## src/rtl/warp_scheduler.sv

```systemverilog
`default_nettype none
// ============================================================================
//  Module   : warp_scheduler
//  Purpose  : Round-robin warp issue scheduler. Snoops instruction-buffer
//             writes to track occupied warp slots, gates each slot on the
//             active mask, a per-warp register scoreboard and a halt flag,
//             and loads one instruction per cycle into a registered
//             valid/ready issue slot toward the execute stage.
//  Revision : 1.0  initial release
// ============================================================================
module warp_scheduler #(
    parameter int         NUM_WARPS   = 4,
    parameter int         NUM_REGS    = 16,
    parameter logic [15:0] WRITES_REG = 16'h00FE,
    parameter logic [3:0] HALT_OPCODE = 4'hF
) (
    input  logic                   clk,
    input  logic                   reset,
    input  logic                   buffer_write_en,
    input  logic [1:0]             warp_num_store,
    input  logic [4*NUM_WARPS-1:0] opcode_in,
    input  logic [4*NUM_WARPS-1:0] target_reg_in,
    input  logic [4*NUM_WARPS-1:0] address_reg_in,
    input  logic [4*NUM_WARPS-1:0] imm_short_in,
    input  logic [2*NUM_WARPS-1:0] array_id_in,
    input  logic [NUM_WARPS-1:0]   warp_active,
    input  logic                   wb_valid,
    input  logic [1:0]             wb_warp,
    input  logic [3:0]             wb_reg,
    input  logic                   issue_ready,
    output logic                   issue_valid,
    output logic [1:0]             issue_warp,
    output logic [3:0]             issue_opcode,
    output logic [3:0]             issue_target_reg,
    output logic [3:0]             issue_address_reg,
    output logic [3:0]             issue_imm_short,
    output logic [1:0]             issue_array_id,
    output logic [NUM_WARPS-1:0]   slot_consumed,
    output logic [NUM_WARPS-1:0]   warp_done
);

    // Warp ids are carried on 2-bit fields, so at most four warps are
    // addressable; the rotation arithmetic below uses one extra bit.
    localparam logic [2:0] c_num_warps = 3'(NUM_WARPS);

    // Slot occupancy, per-warp pending-write scoreboard and rotation pointer.
    logic [NUM_WARPS-1:0]                r_full;
    logic [NUM_WARPS-1:0][NUM_REGS-1:0]  r_sb;
    logic [1:0]                          r_rr_ptr;

    logic [NUM_WARPS-1:0] w_elig;
    logic [NUM_WARPS-1:0] w_wr_onehot;
    logic [NUM_WARPS-1:0] w_sel_onehot;
    logic [1:0]           w_rot_idx [NUM_WARPS];
    logic                 w_can_load;
    logic                 w_sel_found;
    logic                 w_sel_valid;
    logic [1:0]           w_sel_idx;
    logic [3:0]           w_sel_opcode;
    logic [3:0]           w_sel_target;
    logic [3:0]           w_sel_address;
    logic [3:0]           w_sel_imm;
    logic [1:0]           w_sel_array_id;

    // The issue slot may take a new instruction when empty or draining.
    assign w_can_load  = ~issue_valid | issue_ready;
    assign w_sel_valid = w_can_load & w_sel_found;

    // Per-warp eligibility, write strobes and selection strobes.
    // The scoreboard is read from registered state only, so a writeback
    // unblocks a warp starting the cycle after it is presented.
    generate
        for (genvar w = 0; w < NUM_WARPS; w++) begin : g_warp
            assign w_elig[w] = r_full[w] & warp_active[w] & ~warp_done[w]
                             & ~r_sb[w][target_reg_in[4*w +: 4]]
                             & ~r_sb[w][address_reg_in[4*w +: 4]];
            assign w_wr_onehot[w]  = buffer_write_en & (warp_num_store == 2'(w));
            assign w_sel_onehot[w] = w_sel_valid & (w_sel_idx == 2'(w));
        end
    endgenerate

    // Candidate order for this cycle: rr_ptr, rr_ptr+1, ... wrapping at NUM_WARPS.
    generate
        for (genvar i = 0; i < NUM_WARPS; i++) begin : g_rot
            logic [2:0] w_sum;
            assign w_sum        = {1'b0, r_rr_ptr} + 3'(i);
            assign w_rot_idx[i] = (w_sum >= c_num_warps) ? 2'(w_sum - c_num_warps)
                                                         : w_sum[1:0];
        end
    endgenerate

    // Pick the first eligible warp in rotation order.
    always_comb begin
        w_sel_found = 1'b0;
        w_sel_idx   = 2'd0;
        for (int i = 0; i < NUM_WARPS; i++) begin
            if (!w_sel_found && w_elig[w_rot_idx[i]]) begin
                w_sel_found = 1'b1;
                w_sel_idx   = w_rot_idx[i];
            end
        end
    end

    // Route the selected warp's buffered fields toward the issue slot.
    always_comb begin
        w_sel_opcode   = 4'd0;
        w_sel_target   = 4'd0;
        w_sel_address  = 4'd0;
        w_sel_imm      = 4'd0;
        w_sel_array_id = 2'd0;
        for (int i = 0; i < NUM_WARPS; i++) begin
            if (w_sel_idx == 2'(i)) begin
                w_sel_opcode   = opcode_in[4*i +: 4];
                w_sel_target   = target_reg_in[4*i +: 4];
                w_sel_address  = address_reg_in[4*i +: 4];
                w_sel_imm      = imm_short_in[4*i +: 4];
                w_sel_array_id = array_id_in[2*i +: 2];
            end
        end
    end

    // Slot occupancy: a write landing on the same edge as a selection keeps
    // the slot full, since the selected instruction is the older one.
    always_ff @(posedge clk or negedge reset) begin
        if (!reset) begin
            r_full <= '0;
        end else begin
            r_full <= (r_full & ~w_sel_onehot) | w_wr_onehot;
        end
    end

    // Scoreboard: writeback clears, issue of a register-writing opcode sets.
    // The hazard check prevents both from targeting the same bit at once.
    always_ff @(posedge clk or negedge reset) begin
        if (!reset) begin
            r_sb <= '0;
        end else begin
            if (wb_valid) begin
                r_sb[wb_warp][wb_reg] <= 1'b0;
            end
            if (w_sel_valid && WRITES_REG[w_sel_opcode]) begin
                r_sb[w_sel_idx][w_sel_target] <= 1'b1;
            end
        end
    end

    // Halt tracking: a warp that issues HALT is retired until reset.
    always_ff @(posedge clk or negedge reset) begin
        if (!reset) begin
            warp_done <= '0;
        end else if (w_sel_valid && (w_sel_opcode == HALT_OPCODE)) begin
            warp_done[w_sel_idx] <= 1'b1;
        end
    end

    // Rotation pointer advances past the warp just selected.
    always_ff @(posedge clk or negedge reset) begin
        if (!reset) begin
            r_rr_ptr <= 2'd0;
        end else if (w_sel_valid) begin
            r_rr_ptr <= (w_sel_idx == 2'(NUM_WARPS - 1)) ? 2'd0 : w_sel_idx + 2'd1;
        end
    end

    // Issue slot: load on selection, empty when nothing is eligible, hold
    // everything stable while the execute stage back-pressures.
    always_ff @(posedge clk or negedge reset) begin
        if (!reset) begin
            issue_valid       <= 1'b0;
            issue_warp        <= 2'd0;
            issue_opcode      <= 4'd0;
            issue_target_reg  <= 4'd0;
            issue_address_reg <= 4'd0;
            issue_imm_short   <= 4'd0;
            issue_array_id    <= 2'd0;
            slot_consumed     <= '0;
        end else begin
            slot_consumed <= w_sel_onehot;
            if (w_can_load) begin
                issue_valid <= w_sel_found;
                if (w_sel_found) begin
                    issue_warp        <= w_sel_idx;
                    issue_opcode      <= w_sel_opcode;
                    issue_target_reg  <= w_sel_target;
                    issue_address_reg <= w_sel_address;
                    issue_imm_short   <= w_sel_imm;
                    issue_array_id    <= w_sel_array_id;
                end
            end
        end
    end

endmodule
`default_nettype wire

```

## config.mk

```make
export PLATFORM = asap7
export DESIGN_NAME = warp_scheduler
export DESIGN_NICKNAME = d
export VERILOG_FILES = /design/src/rtl/warp_scheduler.sv
export SDC_FILE = /design/constraint.sdc
export NUM_CORES = 1
export LEC_CHECK = 0
export BUFFER_PORTS_ARGS = -buffer_cell BUFx2_ASAP7_75t_R
export CORE_UTILIZATION = 48
export CORNER = BC
export DETAILED_ROUTE_END_ITERATION = 6
export GPL_TIMING_DRIVEN = 0
export HOLD_SLACK_MARGIN = 5.0
export PLACE_DENSITY = 0.82
export SYNTH_ARGS = -nofsm -noshare
export SYNTH_HDL_FRONTEND = slang
export SYNTH_SLANG_ARGS = --single-unit
```

## constraint.sdc

```tcl
# times in ps, capacitances in fF
create_clock -name clk -period 365 [get_ports clk]
set_input_delay 73 -clock clk [delete_from_list [all_inputs] [get_ports clk]]
set_output_delay 73 -clock clk [all_outputs]
set_load 2 [all_outputs]
```

==> results by group, run 1 <==
Placed design
  • Pre-CTS WS: -73.6 ps
  • Port-buffer cells: 111
  • Gpl congestion: 0.604
  • HPWL Detailed: 2270 um

Power and ir drop
  • Worst vdd ir: 2260 uV
  • P per Cell Area: 6170 mW/mm^2
  • Leakage: 0.0699 uW

Floorplan
  • Area of the core: 215 um^2
  • IO Count: 118
  • Initial core utilization: 49.0%
  • Die width: 16.8 um
  • Die Y: 16.8 um
  • Full die area: 283 um^2
  • # rows: 54

Global routing
  • First-pass GRT wire length: 4380 um
  • GR Overflow Total: 0
  • Pin count of the biggest net entering global routing: 43
  • Vias in the first global route: 8057
  • Gr usage total: 12.4%

Setup path
  • Worst EP arrival: 422 ps
  • Worst path slowest cell: DFFASRHQNx1
  • CP cell instances: NAND2x1 > OA211x2 > OA33x2 > OA31x2 > OR5x1 > BUFx6f > AND3x4 > OR4x1 > BUFx6f > AO221x2 > NAND2x2 > AND4x2 > AO32x1
  • Buf/Inv on CP: 2
  • Crit end category: register
  • Cell repeated most along the worst path: BUFx6f
  • Top delay family on crit path: simple AND/OR/NAND/NOR gates
  • Setup crit start: r_sb[55]
  • CP Launch Type: register
  • Critical path class: register to register
  • WP data required: 403 ps
  • Worst R2R Start: r_sb[55]
  • Crit-path max cell delay: 52 ps
  • Critical Path Fanout Max: 10

Cells and area
  • Area Overhead vs Synth: 20.1%
  • Area of the multi-input gates: 58.0 um^2
  • Largest register FFs: 64
  • Ant diodes: 0
  • Final core area utilization: 58.8%
  • Share of cells above drive strength 1: 35.7%
  • Fillers: 1148
  • FF/Latch Area: 37.5 um^2
  • Layout Nets: 1175
  • Reg with most FFs: r_sb

Routing
  • Total wire length: 2940 um
  • Detail Route Antenna Nets: 0
  • DR pass1 iterations: 4
  • Vias: 9248
  • Post-route M2 wirelength: 936 um
  • Post-DR wirelength/cell: 2.45 um
  • First DRT Iteration DRCs: 376
  • Vias per cell: 7.71
  • Uppermost layer routed: M5
  • DR WL M4: 495 um
  • DRC errors left: 0
  • M3 WL: 1400 um

STA
  • Final setup viols: 64
  • Final worst path period share: 105%
  • Worst setup margin: -18.4 ps
  • Hold Fails Final Rpt: 0
  • Clock Skew: 5.52 ps
  • Worst Tran Pin Value: 108 ps
  • RSZ-0062 raised after global routing: yes
  • Final Max Slew Viols: 0
  • Slew margin rel.: 66.4%
  • Min Tclk post-route: 383 ps
  • Max Fclk: 2610 MHz

Yosys
  • Simple-gate share of the synthesized area: 25.5%
  • Compound-Gate Fraction of Synth Area: 28.4%
  • Adder-cell share of the synthesized area: 0%
  • Post-Synthesis Cells: 850
  • Mapped Area: 105 um^2
  • Combinational family with the most area after synthesis: compound AO/OA/AOI/OAI gates
  • Mean Syn Cell Area: 0.124 um^2
  • Top FF cell, synth: DFFASRHQNx1
  • FFs w/ async S/R, synth: 100%
  • Register area share after synthesis: 35.6%
  • Register bit count reported by yosys: 99
  • Synthesis warning total: 1
  • Synth cell types: 32
  • Post-synthesis xor/xnor area fraction: 0%

CTS
  • Root buffer cell: BUFx4
  • Clock buffer depth: 2
  • H-tree depth: 3
  • CTS tree: built
  • CTS Hold Buffers Added: 0
  • CTS clk-pin slew, worst paths: 24 ps
  • Num CTS Buffers: 9
  • CTS Sinks: 99
  • Worst skew pair latency: 52 ps

Min path
  • Tightest Hold Check Type: input pin to async pin

Status
  • Run status: finished, violations left
  • Failing checks: setup timing

Job
  • Number of max-cap violations: 0
-- cells in the mapped netlist, types with 2 or more instances --
| master | number | area, um^2 |
|---|---|---|
| AND2x2 | 59 | 5.16 |
| AND3x1 | 29 | 2.54 |
| AND4x1 | 22 | 2.25 |
| AO211x2 | 2 | 0.467 |
| AO21x1 | 39 | 3.41 |
| AO221x1 | 11 | 1.60 |
| AO22x1 | 10 | 1.31 |
| AO32x1 | 77 | 8.98 |
| AOI211x1 | 5 | 0.875 |
| AOI21x1 | 4 | 0.467 |
| AOI221x1 | 8 | 1.63 |
| BUFx2 | 43 | 3.13 |
| BUFx3 | 3 | 0.262 |
| BUFx6f | 8 | 1.17 |
| DFFASRHQNx1 | 99 | 37.5 |
| INVx1 | 146 | 6.39 |
| NAND2x1 | 132 | 11.5 |
| NOR2x1 | 15 | 1.31 |
| NOR3x1 | 4 | 0.642 |
| OA211x2 | 45 | 5.25 |
| OA21x2 | 38 | 3.88 |
| OA31x2 | 4 | 0.875 |
| OA33x2 | 3 | 0.437 |
| OAI21x1 | 5 | 0.583 |
| OR2x2 | 5 | 0.437 |
| OR3x1 | 24 | 2.10 |
| OR4x1 | 5 | 0.510 |
-- cells in the final DEF (no fill, tap or decap), types with 5 or more instances in the layout --
| cell | instances |
|---|---|
| BUFx2 | 144 |
| AND2x2 | 59 |
| AO22x1 | 9 |
| AO32x1 | 77 |
| INVx1 | 146 |
| NOR2x1 | 14 |
| DFFASRHQNx1 | 99 |
| AND4x1 | 6 |
| BUFx4 | 9 |
| NAND2x1 | 128 |
| OR3x1 | 23 |
| OA211x2 | 45 |
| AND3x1 | 29 |
| AO21x1 | 38 |
| BUFx3 | 20 |
| AND4x2 | 16 |
| BUFx6f | 12 |
| AO221x2 | 9 |
| OR2x2 | 5 |
| TIEHIx1 | 99 |
| OAI21x1 | 5 |
| AOI221x1 | 8 |
| AOI211x1 | 5 |
| OA21x2 | 39 |
-- per-stage QoR --
step	power (uW)	cell area [um^2]	cells	setup TNS (ps)	hold slack, ps
3_3_place_gp	515	122	1167	-5396	37.3
3_5_place_dp	520	122	1169	-5438	37.2
6_report	780	126	1199	-861	25.0
4_1_cts	778	126	1197	-582	27.0
5_1_grt	800	126	1199	-1346	25.2
2_1_floorplan	448	111	948	-844	35.8
-- final cells by class --
type,count,share of cell area (%)
Multi-Input combinational cell,551,45.8
Sequential cell,99,29.7
Timing Repair Buffer,126,7.85
Inverter,146,5.05
Buffer,54,4.02
Tie cell,99,3.42
Tap cell,108,2.49
Clock buffer,11,1.10
Clock inverter,5,0.553
-- final timing paths --
path	endpoint	slack (ps)	cells past startpoint
setup / recovery	r_sb[22]	-18	13
hold reg to reg	warp_done[2]	38	1
setup reg to reg	r_sb[22]	-18	13
max in group asynchronous	r_sb[42]	263	2
hold / removal	issue_opcode[2]	25	1
min in group clk	r_full[2]	37	2
-- routing by layer --
layer / global-route usage (%) / up-vias
M7: 0 / -
M6: 0 / 0
M5: 3.69 / 0
M4: 3.96 / 80
M3: 24.3 / 882
M2: 28.9 / 4925
M1: - / 3361
-- cell families after synthesis --
| logic type | count (synthesis) |
|---|---|
| flip-flops | 99 |
| buffers and inverters | 200 |
| AO/OA/AOI/OAI | 252 |
| other | 1 |
| AND/OR/NAND/NOR | 298 |
-- where the power goes --
group	switching (uW)	internal [uW]	leakage (uW)	total, uW
clock network	157	107	0.00153	264
logic	125	103	0.0579	228
registers	8.68	279	0.0105	288
-- what timing repair did --
item / CTS / global route
gates resized for setup: 32 / 2
setup buffers: 10 / 2
pin swaps: 19 / 6
endpoints found under the setup margin: 68 / 73
gates cloned: 2 / 0
-- worst reg2reg max path, stage by stage, from the launching register on --
cell and delay [ps]:
DFFASRHQNx1 52, NAND2x1 9, OA211x2 28, OA33x2 29, OA31x2 23, OR5x1 34, BUFx6f 17, AND3x4 23
OR4x1 27, BUFx6f 17, AO221x2 32, NAND2x2 19, AND4x2 39, AO32x1 21
(Power assumes the default switching activity.)
==> run 2: changes to the inputs <==
--- a/config.mk
+++ b/config.mk
@@ -6,6 +6,7 @@
 export NUM_CORES = 1
 export LEC_CHECK = 0
 export BUFFER_PORTS_ARGS = -buffer_cell BUFx2_ASAP7_75t_R
+export CORE_MARGIN = 3
 export CORE_UTILIZATION = 48
 export CORNER = BC
 export DETAILED_ROUTE_END_ITERATION = 6
==> results by group, run 2 (synthesized netlist as in run 1, its figures left out) <==
Cells and area
  • Largest register FFs: 64 (unchanged)
  • Fillers: 1181 (+2.9%)
  • Share of cells above drive strength 1: 35.5% (-0.27 points)
  • Design Area, Final: 126 um^2 (-0.24%)
  • Reg with most FFs: r_sb
  • Ant diodes: 0 (unchanged)
  • Area Overhead vs Synth: 19.8%
  • Layout Nets: 1172 (-0.26%)
  • Most frequent cells in the layout: INVx1 (145), BUFx2 (145), NAND2x1 (128)

Min path
  • Hold Path Stages: 1
  • Tightest Hold Check Type: register to register
  • Min-Delay Endpoint: warp_done[2]
  • Worst hold start: warp_done[2]

STA
  • Final Max Slew Viols: 0 (unchanged)
  • Final worst path period share: 105% (-0.54 points)
  • Max Fclk: 2620 MHz (+0.52%)
  • Final setup viols: 66 (+3.1%)
  • Min Tclk post-route: 381 ps (-1.97 ps)
  • Clock Skew: 3.60 ps (-1.92 ps)
  • Slew margin rel.: 60.7% (-5.7 points)
  • Worst setup margin: -16.5 ps (+1.97 ps)
  • RSZ-0062 raised after global routing: yes
  • Worst Tran Pin Value: 126 ps (+18.3 ps)
  • Hold Fails Final Rpt: 0 (unchanged)
  • Final hold slack: 38.0 ps (+13.0 ps)

Routing
  • Detail Route Antenna Nets: 0 (unchanged)
  • Vias: 9270 (+0.24%)
  • DR pass1 iterations: 4 (unchanged)
  • DRC errors left: 0 (unchanged)
  • Total wire length: 3150 um (+7.3%)
  • First DRT Iteration DRCs: 348 (-7.4%)
  • Vias per cell: 7.76 (+0.66%)
  • Post-DR wirelength/cell: 2.64 um (+7.8%)

CTS
  • Root buffer cell: BUFx4
  • H-tree depth: 3 (unchanged)
  • Clock buffer depth: 2 (unchanged)
  • CTS tree: built
  • CTS clk-pin slew, worst paths: 22 ps (-2 ps)
  • Num CTS Buffers: 9 (unchanged)
  • Worst skew pair latency: 51 ps (-2 ps)
  • CTS Sinks: 99 (unchanged)

Floorplan
  • Die width: 20.8 um (+24%)
  • IO Count: 118 (unchanged)
  • Die Y: 20.8 um (+24%)
  • Area of the core: 211 um^2 (-1.9%)
  • Full die area: 433 um^2 (+53%)
  • Initial core utilization: 49.9% (+0.92 points)
  • # rows: 53 (-1.9%)

Placed design
  • Gpl congestion: 0.603 (-0.22%)
  • Placed Area: 122 um^2 (about the same)
  • Pre-CTS WS: -78.3 ps (-4.73 ps)
  • Port-buffer cells: 111 (unchanged)
  • HPWL Detailed: 2480 um (+9.6%)

Setup path
  • Cell repeated most along the worst path: BUFx6f
  • Reg2Reg Capture Point: r_sb[12]
  • Reg2reg setup slack: -16 ps (+2 ps)
  • Top delay family on crit path: simple AND/OR/NAND/NOR gates
  • Buf/Inv on CP: 2 (unchanged)
  • Crit-path max cell delay: 53 ps (about the same)
  • CP Launch Type: register
  • WP data required: 402 ps (about the same)
  • Worst path slowest cell: DFFASRHQNx1
  • Critical Path Fanout Max: 10 (unchanged)
  • CP cell instances: NAND2x1 > OA211x2 > OA33x2 > OA31x2 > OR5x1 > BUFx6f > AND3x4 > OR4x1 > BUFx6f > AO221x2 > NAND2x2 > AND4x2 > AO32x1
  • Critical path class: register to register
  • Worst R2R Start: r_sb[55]
  • Worst EP arrival: 418 ps (-3 ps)
  • Worst r2r path cells: 13 (unchanged)
  • Crit end category: register

Power and ir drop
  • Worst vdd ir: 2270 uV (+0.21%)
  • Final Power: 788 uW (+0.99%)
  • P per Cell Area: 6250 mW/mm^2 (+1.2%)
  • Leakage: 0.0698 uW (-0.16%)

Global routing
  • Vias in the first global route: 8029 (-0.35%)
  • First-pass GRT wire length: 4630 um (+5.7%)
  • Pin count of the biggest net entering global routing: 41 (-4.7%)
  • Gr usage total: 8.48% (-3.9 points)
  • GR Overflow Total: 0 (unchanged)

Status
  • Failing checks: setup timing
  • Run status: finished, violations left

Job
  • Number of max-cap violations: 0 (unchanged)
## run 2: cell types whose count changed in the layout (fill, tap and decap cells not counted), moves of 2 or more
cell / change
BUFx6f: +3
INVx5: -3
BUFx3: -6
BUFx8: +2
INVx4: +2
## run 2: metal layers
| metal | routed length, um | share of wire [%] | GRT usage [%] |
|---|---|---|---|
| M4 | 506 | 16 | 2.64 |
| M5 | 164 | 5.2 | 3.19 |
| M6 | 3 | 0.095 | 0 |
| M7 | 0 | 0 | 0 |
| M3 | 1480 | 47 | 16.7 |
| M2 | 996 | 32 | 18.8 |
## run 2: metrics by stage
step	util (%)	instances	TNS (ps)
after floorplan	-	948	-844
after global placement	57.7	1165	-5739
after detailed placement	58.0	1167	-5727
after CTS	59.7	1193	-560
after global routing	59.8	1194	-1147
final	59.8	1194	-795
## run 2: final cells by class
class,count,area [um^2],area share (%)
plain buffers,54,5.07,4.02
clock buffers,14,1.81,1.43
clock inverters,2,0.175,0.139
inverters,146,6.40,5.07
multi-input cells,551,57.9,45.9
flip-flops and latches,99,37.5,29.7
well taps,106,3.09,2.45
tie cells,99,4.33,3.43
repair buffers,123,9.86,7.81
## run 2: worst max path at each step
stage	to	slack [ps]	depth (start not counted)	from
after floorplan	r_sb[36]	-14	14	target_reg_in[14]
after detailed placement	r_sb[55]	-78	15	address_reg_in[12]
after CTS	r_sb[12]	-12	13	r_sb[55]
final	r_sb[12]	-16	13	r_sb[55]
after global placement	r_sb[23]	-78	15	address_reg_in[12]
after global routing	r_sb[12]	-20	13	r_sb[55]
## run 2: worst reg2reg max path, stage by stage (launching register included)
cell and delay (ps):
DFFASRHQNx1 53, NAND2x1 8, OA211x2 27, OA33x2 29
OA31x2 22, OR5x1 33, BUFx6f 17, AND3x4 23
OR4x1 27, BUFx6f 17, AO221x2 32, NAND2x2 18
AND4x2 38, AO32x1 22
## run 2: where the power goes
part / switching, uW / leakage, uW / total (uW) / internal, uW
Combinational: 126 / 0.0577 / 230 / 104
Sequential: 8.52 / 0.0105 / 288 / 279
Clock: 143 / 0.00162 / 270 / 127
Total: 278 / 0.0698 / 788 / 510
## run 2: repair_timing
item                       in CTS  in global routing
setup buffers                   7                  1
pin swaps                      21                  9
setup endpoints to repair      68                 69
hold buffers                    0                  0
gates resized for setup        32                  3
gates cloned                    3                  0
